## src/rtl/uart_pkg.sv

```systemverilog
// Shared UART constants and the transmit-arbiter state encoding.
package uart_pkg;

  localparam int unsigned DefaultClksPerBit = 87;  // 10 MHz clock, 115200 baud
  localparam int unsigned TimeoutMult       = 12;  // bit times allowed per byte before giving up

  typedef enum logic [1:0] {
    StIdle = 2'd0,
    StSend = 2'd1,
    StWait = 2'd2,
    StHold = 2'd3
  } arb_state_e;

endpackage

```

## src/rtl/uart_tx_arbiter_if.sv

```systemverilog
// Requester/transmitter handshake bundle around the shared UART transmit arbiter.
interface uart_tx_arbiter_if #(
  parameter int unsigned NUM_REQ = 3
);

  logic [NUM_REQ-1:0]   req;
  logic [8*NUM_REQ-1:0] req_data;
  logic [NUM_REQ-1:0]   req_last;
  logic [NUM_REQ-1:0]   req_ack;
  logic [NUM_REQ-1:0]   grant;
  logic                 tx_dv;
  logic [7:0]           tx_byte;
  logic                 tx_done;
  logic                 busy;
  logic                 timeout_err;

  modport master (
    input  req, req_data, req_last, tx_done,
    output req_ack, grant, tx_dv, tx_byte, busy, timeout_err
  );

  modport slave (
    output req, req_data, req_last, tx_done,
    input  req_ack, grant, tx_dv, tx_byte, busy, timeout_err
  );

endinterface

```

## src/rtl/rr_picker.sv

```systemverilog
// Combinational round-robin picker: first set req bit above ptr, wrapping.
module rr_picker #(
  parameter int unsigned NUM_REQ = 3,
  parameter int unsigned IDX_W   = (NUM_REQ > 1) ? $clog2(NUM_REQ) : 1
) (
  input  logic [NUM_REQ-1:0] req,
  input  logic [IDX_W-1:0]   ptr,
  output logic [NUM_REQ-1:0] winner,
  output logic [IDX_W-1:0]   index
);

  logic [IDX_W-1:0] cand;
  logic             found;

  always_comb begin
    winner = '0;
    index  = '0;
    cand   = '0;
    found  = 1'b0;
    // Offset NUM_REQ lands back on ptr itself, so the last owner is considered last.
    for (int unsigned off = 1; off <= NUM_REQ; off++) begin
      cand = IDX_W'((32'(ptr) + off) % NUM_REQ);
      if (!found && req[cand]) begin
        found        = 1'b1;
        winner[cand] = 1'b1;
        index        = cand;
      end
    end
  end

endmodule

```

## src/rtl/uart_tx_arbiter.sv

```systemverilog
// Shares one UART transmitter among NUM_REQ requesters; a grant is held for a whole message.
module uart_tx_arbiter
  import uart_pkg::*;
#(
  parameter int unsigned NUM_REQ      = 3,
  parameter int unsigned CLKS_PER_BIT = DefaultClksPerBit
) (
  input logic               clk,
  input logic               rst,
  uart_tx_arbiter_if.master bus
);

  localparam int unsigned IdxW         = (NUM_REQ > 1) ? $clog2(NUM_REQ) : 1;
  localparam int unsigned TimeoutLimit = TimeoutMult * CLKS_PER_BIT;
  localparam int unsigned CntW         = $clog2(TimeoutLimit + 1);

  arb_state_e         state_q;
  logic [NUM_REQ-1:0] grant_q;
  logic [NUM_REQ-1:0] req_ack_q;
  logic [IdxW-1:0]    gidx_q;
  logic [IdxW-1:0]    ptr_q;
  logic               tx_dv_q;
  logic [7:0]         tx_byte_q;
  logic               last_q;
  logic               timeout_q;
  logic [CntW-1:0]    cnt_q;

  logic [NUM_REQ-1:0] pick_winner;
  logic [IdxW-1:0]    pick_index;
  logic [7:0]         sel_data;

  rr_picker #(
    .NUM_REQ (NUM_REQ),
    .IDX_W   (IdxW)
  ) u_picker (
    .req    (bus.req),
    .ptr    (ptr_q),
    .winner (pick_winner),
    .index  (pick_index)
  );

  always_comb begin
    sel_data = '0;
    for (int i = 0; i < NUM_REQ; i++) begin
      if (gidx_q == IdxW'(i)) sel_data = bus.req_data[8*i +: 8];
    end
  end

  always_ff @(posedge clk or negedge rst) begin
    if (!rst) begin
      state_q   <= StIdle;
      grant_q   <= '0;
      req_ack_q <= '0;
      gidx_q    <= '0;
      ptr_q     <= IdxW'(NUM_REQ - 1);
      tx_dv_q   <= 1'b0;
      tx_byte_q <= 8'h00;
      last_q    <= 1'b0;
      timeout_q <= 1'b0;
      cnt_q     <= '0;
    end else begin
      req_ack_q <= '0;
      tx_dv_q   <= 1'b0;
      timeout_q <= 1'b0;
      unique case (state_q)
        StIdle: begin
          if (|bus.req) begin
            grant_q <= pick_winner;
            gidx_q  <= pick_index;
            state_q <= StSend;
          end
        end
        StSend: begin
          tx_dv_q   <= 1'b1;
          req_ack_q <= grant_q;
          tx_byte_q <= sel_data;
          last_q    <= bus.req_last[gidx_q];
          cnt_q     <= '0;
          state_q   <= StWait;
        end
        StWait: begin
          // tx_done takes priority over a timeout landing on the same edge.
          if (bus.tx_done) begin
            cnt_q <= '0;
            if (last_q) begin
              grant_q <= '0;
              ptr_q   <= gidx_q;
              state_q <= StIdle;
            end else if (bus.req[gidx_q]) begin
              state_q <= StSend;
            end else begin
              state_q <= StHold;
            end
          end else if (cnt_q == CntW'(TimeoutLimit - 1)) begin
            timeout_q <= 1'b1;
            grant_q   <= '0;
            ptr_q     <= gidx_q;
            cnt_q     <= '0;
            state_q   <= StIdle;
          end else begin
            cnt_q <= cnt_q + 1'b1;
          end
        end
        StHold: begin
          if (bus.req[gidx_q]) state_q <= StSend;
        end
        default: state_q <= StIdle;
      endcase
    end
  end

  assign bus.grant       = grant_q;
  assign bus.req_ack     = req_ack_q;
  assign bus.tx_dv       = tx_dv_q;
  assign bus.tx_byte     = tx_byte_q;
  assign bus.timeout_err = timeout_q;
  assign bus.busy        = (state_q != StIdle);

endmodule

```

## src/flat_wrapper.sv

```systemverilog
// flat-port wrapper written by rule: the top's interface ports become plain ports
module uart_tx_arbiter_flat import uart_pkg::*;
#(
  parameter int unsigned NUM_REQ      = 3,
  parameter int unsigned CLKS_PER_BIT = DefaultClksPerBit
)
  (clk, rst, bus_req, bus_req_data, bus_req_last, bus_tx_done, bus_req_ack, bus_grant, bus_tx_dv, bus_tx_byte, bus_busy, bus_timeout_err);
  uart_tx_arbiter_if #(.NUM_REQ(NUM_REQ)) bus_i ();
  input logic clk;
  input logic rst;
  input wire logic [$bits(bus_i.req)-1:0] bus_req;
  input wire logic [$bits(bus_i.req_data)-1:0] bus_req_data;
  input wire logic [$bits(bus_i.req_last)-1:0] bus_req_last;
  input wire logic [$bits(bus_i.tx_done)-1:0] bus_tx_done;
  output wire logic [$bits(bus_i.req_ack)-1:0] bus_req_ack;
  output wire logic [$bits(bus_i.grant)-1:0] bus_grant;
  output wire logic [$bits(bus_i.tx_dv)-1:0] bus_tx_dv;
  output wire logic [$bits(bus_i.tx_byte)-1:0] bus_tx_byte;
  output wire logic [$bits(bus_i.busy)-1:0] bus_busy;
  output wire logic [$bits(bus_i.timeout_err)-1:0] bus_timeout_err;
  assign bus_i.req = bus_req;
  assign bus_i.req_data = bus_req_data;
  assign bus_i.req_last = bus_req_last;
  assign bus_i.tx_done = bus_tx_done;
  assign bus_req_ack = bus_i.req_ack;
  assign bus_grant = bus_i.grant;
  assign bus_tx_dv = bus_i.tx_dv;
  assign bus_tx_byte = bus_i.tx_byte;
  assign bus_busy = bus_i.busy;
  assign bus_timeout_err = bus_i.timeout_err;
  uart_tx_arbiter #(.NUM_REQ(NUM_REQ), .CLKS_PER_BIT(CLKS_PER_BIT)) u_core (.clk(clk), .rst(rst), .bus(bus_i));
endmodule
```

## config.mk

```make
export PLATFORM = ihp-sg13g2
export DESIGN_NAME = uart_tx_arbiter_flat
export DESIGN_NICKNAME = d
export VERILOG_FILES = /design/src/rtl/uart_pkg.sv /design/src/rtl/uart_tx_arbiter_if.sv /design/src/rtl/rr_picker.sv /design/src/rtl/uart_tx_arbiter.sv /design/src/flat_wrapper.sv
export SDC_FILE = /design/constraint.sdc
export NUM_CORES = 1
export LEC_CHECK = 0
export ABC_AREA = 1
export BUFFER_PORTS_ARGS = -buffer_cell sg13g2_buf_2
export CAP_MARGIN = 20
export CORE_MARGIN = 17
export CORE_UTILIZATION = 54
export DETAILED_ROUTE_END_ITERATION = 6
export PLACE_DENSITY = 0.81
export SLEW_MARGIN = 30
export SYNTH_ARGS = -nofsm -noshare
export SYNTH_HDL_FRONTEND = slang
export SYNTH_SLANG_ARGS = --single-unit
```

## constraint.sdc

```tcl
create_clock -name clk -period 1.2 [get_ports clk]
set_input_delay 0.12 -clock clk [delete_from_list [all_inputs] [get_ports clk]]
set_output_delay 0.12 -clock clk [all_outputs]
set_load 0.05 [all_outputs]
```

==> results.sh, run 1 <==
export IMPL_status="complete, no violations"
export IMPL_wl_metal4_um=140
export IMPL_clk_path_buf_depth=2
export IMPL_ir_drop_mv=11.67
export IMPL_worstPathMaxFanout=7
export IMPL_crit_start="u_core.ptr_q[1]$_DFFE_PN1P_"
export IMPL_boundaryPins=50
export IMPL_netlist_top_cells_count="41 x nand2_1, 34 x dfrbpq_1, 28 x inv_1"
export IMPL_holdPathStages=3
export IMPL_syn_avg_cell_area_um2=15.00
export IMPL_path_buf_inv=1
export IMPL_diodes=0
export IMPL_cts_setup_buffers=0
export IMPL_overflow=0
export IMPL_antenna_found_initial=0
export IMPL_rows=20
export IMPL_htree_levels=3
export IMPL_globalplace_congestion=0.5476
export IMPL_ys_ff_latch=34
export IMPL_worstHoldStart="bus_req_data[9]"
export IMPL_synth_most_common_cell="nand2_1"
export IMPL_syn_instance_count=226
export IMPL_syn_to_final_growth_pct=18.57
export IMPL_synth_nets=259
export IMPL_track_usage_pct=7.222
export IMPL_setup_tns_ns=0
export IMPL_crit_arrival_ns=1.14
export IMPL_maxSlewViolCount=0
export IMPL_crit_type="register to register"
export IMPL_yosys_warnings=1
export IMPL_fillers=299
export IMPL_use_metal2_pct=16.67
export IMPL_fin_crit_sh_pct=86.46
export IMPL_fin_skew_ns=0.003322
export IMPL_grt_use_metal3_pct=12.53
export IMPL_synth_top_area_share_pct=49.12
export IMPL_reg2reg_depth=11
export IMPL_cts_buffers=9
export IMPL_relSlewSlack_pct=90.00
export IMPL_drt_pass1_iter_count=5
export IMPL_synth_largest_area_cell="dfrbpq_1"
export IMPL_ant_nets=0
export IMPL_grt_max_degree=9
export IMPL_powerDensity_mw_per_mm2=1087
export IMPL_setup_viol=0
export IMPL_grt_busiest_layer="Metal2"
export IMPL_die_x_um=113.2
export IMPL_grt_pass1_vias=1752
export IMPL_max_freq_mhz=963.8
export IMPL_nNetsFinal=329
export IMPL_avgViaCountPerCell=5.513
export IMPL_end_kind="register"
export IMPL_hold_ws_ns=0.1144
export IMPL_dpl_hpwl_mm=5.043
export IMPL_rsz0062_at_grt="no"
export IMPL_seq_area_frac_synth_pct=49.12
export IMPL_grt_pass1_wl_mm=10.07
export IMPL_cts_root_buf="buf_4"
export IMPL_drive_gt1_share_pct=28.00
export IMPL_clock_latency_ns=0.22
export IMPL_wl_metal3_mm=2.871
export IMPL_min_period_ns=1.038
export IMPL_hold_buffers=0
export IMPL_numPortBuffers=49
export IMPL_ys_flop_type="dfrbpq_1"
export IMPL_hold_class="input pin to register"
export IMPL_drc_errors=0
export IMPL_hold_viol=0
export IMPL_metal4_usage_pct=0.1508
export IMPL_die_h_um=113.2
export IMPL_slowest_stage="dfrbpq_1"
export IMPL_die_area_mm2=0.01282
export IMPL_synthTopCellsByArea="dfrbpq_1 49%, nand2_1 8.8%, inv_1 4.5%"
export IMPL_start_util_pct=56.98
export IMPL_reg2reg_slack_ns=0.16
export IMPL_crit_path_start_kind="register"
export IMPL_tritoncts="built"
export IMPL_hold_path_end="u_core.bus.tx_byte[1]$_DFFE_PN0P_"
export IMPL_ys_types=26
export IMPL_critPathTopFamily="simple AND/OR/NAND/NOR gates"
export IMPL_tapCellCount=0
export IMPL_wl_per_cell_um=20.77
export IMPL_leakagePower_nw=142.4
export IMPL_timing_rr_start="u_core.ptr_q[1]$_DFFE_PN1P_"
export IMPL_core_area_mm2=0.005951
export IMPL_initialDrtViolationCount=84
export IMPL_synth_cell_area_mm2=0.003391
export IMPL_worstPathRequired_ns=1.31
export IMPL_maxCapViolCount=0
export IMPL_clk_transition_reported_paths_ns=0.04
export IMPL_wirelength_mm=6.230
export IMPL_wl_metal2_mm=3.191
export IMPL_cts_sinks=34
export IMPL_r2r_end="u_core.bus.grant[2]$_DFFE_PN0P_"
export IMPL_max_stage_delay_ns=0.21
export IMPL_worstMarginPinSlew_ns=0.2506
export IMPL_vias=1654
export IMPL_cp_cell_sequence="buf_2 > nor2_2 > nand2_1 > nand2_1 > nor2_2 > nand2_2 > nor2b_2 > nor2b_1 > nand2_2 > nand2_2 > nand2_1"
export IMPL_ctsResizeCount=0
export IMPL_drv_fanout=0
==> cell usage in the layout (no fill, tap or decap), types with 9 or more instances in the layout <==
cell and count:
buf_4 9, nor2_1 13, buf_1 12, a21oi_1 10, nand2_1 41, nor2_2 12
nor3_1 11, inv_1 34, o21ai_1 11, dfrbpq_1 34, nor2b_1 10, buf_2 51
nand3_1 10
==> metal layers <==
layer   vias up  share of wire [%]
Metal1      917                  -
Metal2      702                 51
Metal3       32                 46
Metal4        3                2.2
Metal5        -               0.43
==> logic make-up (layout without fill, tap and decap cells) <==
family                    count (synthesis)  count (layout)  synth area share, %
and+or+nand+nor                         120             120                31.46
xor gates and xnor gates                  4               4                1.712
buffers and inverters                    34             108                7.384
DFF                                      34              34                49.12
AOI/OAI and AO/OA                        34              34                10.32
==> worst max path at each step <==
stage                                                 end  slack [ns]  depth (start not counted)
final                     u_core.bus.grant[2]$_DFFE_PN0P_        0.16                         11
after floorplan           u_core.bus.grant[1]$_DFFE_PN0P_        0.13                          6
after CTS                 u_core.bus.grant[0]$_DFFE_PN0P_        0.09                         11
after global placement    u_core.bus.grant[2]$_DFFE_PN0P_        0.13                          9
after detailed placement  u_core.bus.grant[0]$_DFFE_PN0P_        0.11                         11
after global routing      u_core.bus.grant[0]$_DFFE_PN0P_        0.04                         11
==> stage by stage <==
| stage | util (%) | area (um2) | setup slack, ns | instances | total power, mW |
|---|---|---|---|---|---|
| after CTS | 67.50 | 4017 | 0.08976 | 300 | 4.392 |
| after floorplan | - | 3391 | 0.1278 | 226 | 3.442 |
| after detailed placement | 64.76 | 3854 | 0.1099 | 285 | 3.831 |
| after global routing | 67.56 | 4021 | 0.03804 | 300 | 4.646 |
| final | 67.56 | 4021 | 0.1625 | 300 | 4.372 |
| after global placement | 64.76 | 3854 | 0.1317 | 285 | 3.806 |
==> tightest hold or removal path: stages <==
cell,delay [ns]
buf_2,0.06
a22oi_1,0.07
a22oi_1,0.05
==> final cells by class <==
class	instances	area, um2	area share (%)
Clock buffer	9	130.6	3.249
Timing Repair Buffer	63	549.8	13.67
Sequential cell	34	1666	41.43
Clock inverter	6	32.66	0.8123
Inverter	30	166.9	4.152
Multi-Input combinational cell	158	1475	36.69
==> state kept, by name, indices dropped and copies added, names as in the netlist <==
register / flops
u_core.ptr_q: 2
u_core.bus.grant: 3
u_core.bus.timeout_err: 1
u_core.bus.tx_dv: 1
u_core.cnt_q: 11
u_core.last_q: 1
u_core.state_q: 2
u_core.bus.tx_byte: 8
u_core.bus.req_ack: 3
u_core.gidx_q: 2
==> power by group <==
| part | internal [mW] | switching, mW | total (mW) |
|---|---|---|---|
| logic | 0.562 | 1.14 | 1.71 |
| clock network | 0.289 | 0.264 | 0.553 |
| registers | 1.99 | 0.119 | 2.11 |
Note: power is estimated with default switching activity, not from simulation.
==> inputs of run 2 (changes only) <==
--- a/config.mk
+++ b/config.mk
@@ -10,6 +10,7 @@
 export CAP_MARGIN = 20
 export CORE_MARGIN = 17
 export CORE_UTILIZATION = 54
+export CTS_BUF_LIST = sg13g2_buf_16
 export DETAILED_ROUTE_END_ITERATION = 6
 export PLACE_DENSITY = 0.81
 export SLEW_MARGIN = 30
==> results.sh, run 2 (synthesis gave the netlist of run 1 again) <==
export IMPL_status="complete, no violations"
export IMPL_fin_crit_sh_pct=86.99
export IMPL_track_usage_pct=7.460
export IMPL_cpMostUsedCell="nand2_2"
export IMPL_cts_sinks=34
export IMPL_drc_errors=0
export IMPL_grt_pass1_vias=1774
export IMPL_clk_path_buf_depth=2
export IMPL_final_cell_mix="51 x buf_2, 41 x nand2_1, 34 x inv_1, 34 x dfrbpq_1, 13 x nor2_1"
export IMPL_worstMarginPinSlew_ns=0.2466
export IMPL_slowest_stage="dfrbpq_1"
export IMPL_max_stage_delay_ns=0.20
export IMPL_final_common_cell="buf_2"
export IMPL_cts_root_buf="buf_16"
export IMPL_fin_skew_ns=0.002283
export IMPL_worstPathRequired_ns=1.24
export IMPL_drive_gt1_share_pct=28.00
export IMPL_end_kind="register"
export IMPL_final_util_pct=72.23
export IMPL_ctsResizeCount=0
export IMPL_syn_to_final_growth_pct=26.75
export IMPL_diodes=0
export IMPL_relSlewSlack_pct=90.17
export IMPL_wirelength_mm=6.441
export IMPL_antenna_found_initial=0
export IMPL_avgViaCountPerCell=5.663
export IMPL_crit_arrival_ns=1.09
export IMPL_dpl_hpwl_mm=5.043
export IMPL_dp_cells=285
export IMPL_maxCapViolCount=0
export IMPL_crit_path_start_kind="register"
export IMPL_die_x_um=113.2
export IMPL_fillers=277
export IMPL_core_area_mm2=0.005951
export IMPL_htree_levels=3
export IMPL_globalplace_congestion=0.5476
export IMPL_ant_nets=0
export IMPL_wl_per_cell_um=21.47
export IMPL_die_h_um=113.2
export IMPL_postLayoutCellArea_mm2=0.004298
export IMPL_powerDensity_mw_per_mm2=1241
export IMPL_nNetsFinal=329
export IMPL_clock_latency_ns=0.16
export IMPL_tritoncts="built"
export IMPL_hold_viol=0
export IMPL_rows=20
export IMPL_vias=1699
export IMPL_start_util_pct=56.98
export IMPL_clk_transition_reported_paths_ns=0.02
export IMPL_min_period_ns=1.044
export IMPL_overflow=0
export IMPL_boundaryPins=50
export IMPL_top_register="u_core.cnt_q"
export IMPL_worstPathMaxFanout=7
export IMPL_ir_drop_mv=11.14
export IMPL_maxSlewViolCount=0
export IMPL_cts_buffers=9
export IMPL_max_freq_mhz=957.9
export IMPL_crit_type="register to register"
export IMPL_hold_buffers=0
export IMPL_setup_viol=0
export IMPL_numPortBuffers=49
export IMPL_initialDrtViolationCount=72
export IMPL_die_area_mm2=0.01282
export IMPL_drv_fanout=0
export IMPL_total_power_mw=5.335
export IMPL_hold_class="input pin to register"
export IMPL_cts_setup_buffers=0
export IMPL_tapCellCount=0
export IMPL_cp_cell_sequence="buf_2 > nand2_2 > nand3_1 > nand2_1 > nor2_2 > nand3_1 > nand2_2 > nand2_2 > nand2_1"
export IMPL_rsz0062_at_grt="no"
export IMPL_place_area_mm2=0.003854
export IMPL_post_layout_nonfiller_instances=300
export IMPL_largest_register_ffs=11
export IMPL_leakagePower_nw=134.4
export IMPL_grt_pass1_wl_mm=10.41
export IMPL_drt_pass1_iter_count=4
export IMPL_grt_max_degree=9
export IMPL_setup_tns_ns=0
==> run 2: changes by cell type in the layout (fill, tap and decap cells not counted) <==
cell	change
buf_4	-9
buf_16	+9
==> run 2: layer usage <==
layer / track usage, % / vias to the layer above / wire length [um]
Metal5: 0 / - / 0
Metal4: 0.1508 / 0 / 126
Metal2: 17.80 / 750 / 3377
Metal1: - / 918 / -
Metal3: 12.50 / 31 / 2936
==> run 2: worst paths after layout <==
| check | endpoint | slack, ns | startpoint | cells after the start |
|---|---|---|---|---|
| hold reg to reg | u_core.bus.tx_byte[4]$_DFFE_PN0P_ | 0.29 | u_core.bus.tx_byte[4]$_DFFE_PN0P_ | 2 |
| max in group asynchronous | u_core.bus.req_ack[2]$_DFF_PN0_ | 0.70 | rst | 2 |
| setup reg to reg | u_core.bus.grant[2]$_DFFE_PN0P_ | 0.16 | u_core.ptr_q[0]$_DFFE_PN0P_ | 9 |
| setup / recovery | u_core.bus.grant[2]$_DFFE_PN0P_ | 0.16 | u_core.ptr_q[0]$_DFFE_PN0P_ | 9 |
| hold / removal | u_core.bus.tx_byte[1]$_DFFE_PN0P_ | 0.18 | bus_req_data[9] | 3 |
| min in group asynchronous | u_core.bus.tx_byte[3]$_DFFE_PN0P_ | 0.20 | rst | 1 |
==> run 2: per-stage QoR <==
stage                     hold slack, ns  setup WS, ns
after floorplan                   0.2170        0.1278
after global placement            0.2782        0.1317
after detailed placement          0.2811        0.1099
after CTS                         0.1655       0.08870
after global routing              0.1744       0.02832
final                             0.1781        0.1561
==> run 2: cell type report <==
| class | count | area (um2) | area share (%) |
|---|---|---|---|
| Clock buffer | 9 | 408.2 | 9.498 |
| Clock inverter | 6 | 32.66 | 0.7598 |
| Inverter | 30 | 166.9 | 3.884 |
| Multi-Input combinational cell | 158 | 1475 | 34.32 |
| Sequential cell | 34 | 1666 | 38.75 |
| Timing Repair Buffer | 63 | 549.8 | 12.79 |
==> run 2: critical path, delay by kind of cell (launching register included) <==
kind	cells	cell delay [ns]
buf+inv	1	0.13
flops	1	0.20
simple gates	8	0.60
==> run 2: report_power, final <==
group	internal, mW	switching, mW	total (mW)
clock network	1.10	0.400	1.50
registers	2.00	0.120	2.12
logic	0.562	1.15	1.71
==> inputs of run 3 (changes only) <==
--- a/config.mk
+++ b/config.mk
@@ -6,7 +6,7 @@
 export NUM_CORES = 1
 export LEC_CHECK = 0
 export ABC_AREA = 1
-export BUFFER_PORTS_ARGS = -buffer_cell sg13g2_buf_2
+export BUFFER_PORTS_ARGS = -buffer_cell sg13g2_buf_4
 export CAP_MARGIN = 20
 export CORE_MARGIN = 17
 export CORE_UTILIZATION = 54
==> results.sh, run 3 (synthesis gave the netlist of run 1 again) <==
export IMPL_status="complete, no violations"
export IMPL_drc_errors=0
export IMPL_globalplace_congestion=0.5477
export IMPL_cts_buffers=9
export IMPL_relSlewSlack_pct=88.71
export IMPL_die_h_um=113.2
export IMPL_numPortBuffers=49
export IMPL_core_area_mm2=0.005951
export IMPL_setup_viol=0
export IMPL_maxSlewViolCount=0
export IMPL_clk_transition_reported_paths_ns=0.02
export IMPL_total_power_mw=5.473
export IMPL_grt_pass1_wl_mm=10.81
export IMPL_cp_cell_sequence="buf_1 > nand2_2 > nand3_1 > nand2_1 > nor2_2 > nand3_1 > nand2_1 > nand2_1 > nand2_1"
export IMPL_crit_type="register to register"
export IMPL_hold_viol=0
export IMPL_track_usage_pct=7.787
export IMPL_tritoncts="built"
export IMPL_dp_cells=287
export IMPL_r2r_end="u_core.bus.grant[1]$_DFFE_PN0P_"
export IMPL_reg2reg_depth=9
export IMPL_worstMarginPinSlew_ns=0.2830
export IMPL_maxCapViolCount=0
export IMPL_fin_skew_ns=0.003898
export IMPL_avgViaCountPerCell=5.719
export IMPL_rsz0062_at_grt="no"
export IMPL_antenna_found_initial=0
export IMPL_tapCellCount=0
export IMPL_ant_nets=0
export IMPL_cpMostUsedCell="nand2_1"
export IMPL_postLayoutCellArea_mm2=0.004578
export IMPL_die_x_um=113.2
export IMPL_timing_rr_start="u_core.ptr_q[1]$_DFFE_PN1P_"
export IMPL_diodes=0
export IMPL_final_common_cell="buf_4"
export IMPL_initialDrtViolationCount=84
export IMPL_wl_per_cell_um=22.10
export IMPL_wl_metal2_mm=3.608
export IMPL_final_cell_mix="49 x buf_4, 41 x nand2_1, 34 x inv_1, 34 x dfrbpq_1, 15 x buf_1"
export IMPL_worstPathRequired_ns=1.24
export IMPL_cts_sinks=34
export IMPL_largest_register_ffs=11
export IMPL_hold_buffers=0
export IMPL_wirelength_mm=6.674
export IMPL_dpl_hpwl_mm=5.385
export IMPL_drive_gt1_share_pct=27.48
export IMPL_pre_cts_slack_ns=0.1183
export IMPL_rows=20
export IMPL_slowest_stage="dfrbpq_1"
export IMPL_max_freq_mhz=892.0
export IMPL_end_kind="register"
export IMPL_worstPathMaxFanout=6
export IMPL_boundaryPins=50
export IMPL_drv_fanout=0
export IMPL_place_area_mm2=0.004137
export IMPL_crit_arrival_ns=1.16
export IMPL_htree_levels=3
export IMPL_ir_drop_mv=8.925
export IMPL_clk_path_buf_depth=2
export IMPL_setup_tns_ns=0
export IMPL_wl_metal3_mm=2.956
export IMPL_cts_setup_buffers=0
export IMPL_die_area_mm2=0.01282
export IMPL_wl_metal4_um=108
export IMPL_grt_max_degree=9
export IMPL_post_layout_nonfiller_instances=302
export IMPL_drt_pass1_iter_count=4
export IMPL_setup_ws_ns=0.07888
export IMPL_reg2reg_slack_ns=0.08
export IMPL_vias=1727
export IMPL_clock_latency_ns=0.16
export IMPL_syn_to_final_growth_pct=34.99
export IMPL_start_util_pct=56.98
export IMPL_powerDensity_mw_per_mm2=1196
export IMPL_max_stage_delay_ns=0.25
export IMPL_fillers=258
export IMPL_fin_crit_sh_pct=93.43
export IMPL_min_period_ns=1.121
export IMPL_top_register="u_core.cnt_q"
export IMPL_ctsResizeCount=0
export IMPL_crit_path_start_kind="register"
export IMPL_leakagePower_nw=124.2
export IMPL_cts_root_buf="buf_16"
export IMPL_grt_pass1_vias=1774
export IMPL_nNetsFinal=331
export IMPL_hold_class="input pin to asynchronous set/reset pin"
export IMPL_overflow=0
run 3: worst max-delay path, delay by kind of cell, from the launching register on:
| family | cells | cell delay [ns] |
|---|---|---|
| AND/OR/NAND/NOR | 8 | 0.60 |
| flip-flops | 1 | 0.25 |
| buffers and inverters | 1 | 0.14 |
run 3: worst max-delay path by stage:
| stage | startpoint | end | slack [ns] | depth (start not counted) |
|---|---|---|---|---|
| 2_1_floorplan | u_core.state_q[0]$_DFFE_PN0P_ | u_core.bus.grant[1]$_DFFE_PN0P_ | 0.13 | 6 |
| 3_3_place_gp | u_core.ptr_q[0]$_DFFE_PN0P_ | u_core.gidx_q[0]$_DFFE_PN0P_ | 0.14 | 9 |
| 3_5_place_dp | u_core.ptr_q[0]$_DFFE_PN0P_ | u_core.gidx_q[0]$_DFFE_PN0P_ | 0.12 | 9 |
| 4_1_cts | u_core.ptr_q[1]$_DFFE_PN1P_ | u_core.bus.grant[1]$_DFFE_PN0P_ | 0.11 | 9 |
| 5_1_grt | u_core.ptr_q[1]$_DFFE_PN1P_ | u_core.bus.grant[1]$_DFFE_PN0P_ | 0.007 | 10 |
| 6_report | u_core.ptr_q[1]$_DFFE_PN1P_ | u_core.bus.grant[1]$_DFFE_PN0P_ | 0.08 | 9 |
run 3: layout make-up:
type | count | area [um2] | area share (%)
repair buffers | 65 | 829.2 | 18.11
multi-input cells | 158 | 1475 | 32.22
flip-flops and latches | 34 | 1666 | 36.39
inverters | 30 | 166.9 | 3.646
clock buffers | 9 | 408.2 | 8.918
clock inverters | 6 | 32.66 | 0.7134
run 3: power by group:
group	switching, mW	internal (mW)
clock network	0.396	1.10
registers	0.141	2.00
logic	1.16	0.669
run 3: through the flow:
stage / hold WS (ns) / utilization (%)
finish: 0.1658 / 76.92
CTS: 0.1529 / 76.92
floorplan: 0.2170 / -
global placement: 0.2804 / 69.51
global route: 0.1489 / 76.92
detailed placement: 0.2854 / 69.51
run 3: routing by layer:
layer   part of all wire, %  GRT usage, %  vias up
Metal1                    -             -      929
Metal2                   54         19.16      773
Metal3                   44         12.73       25
Metal4                  1.6             0        0
Metal5                    0             0        -
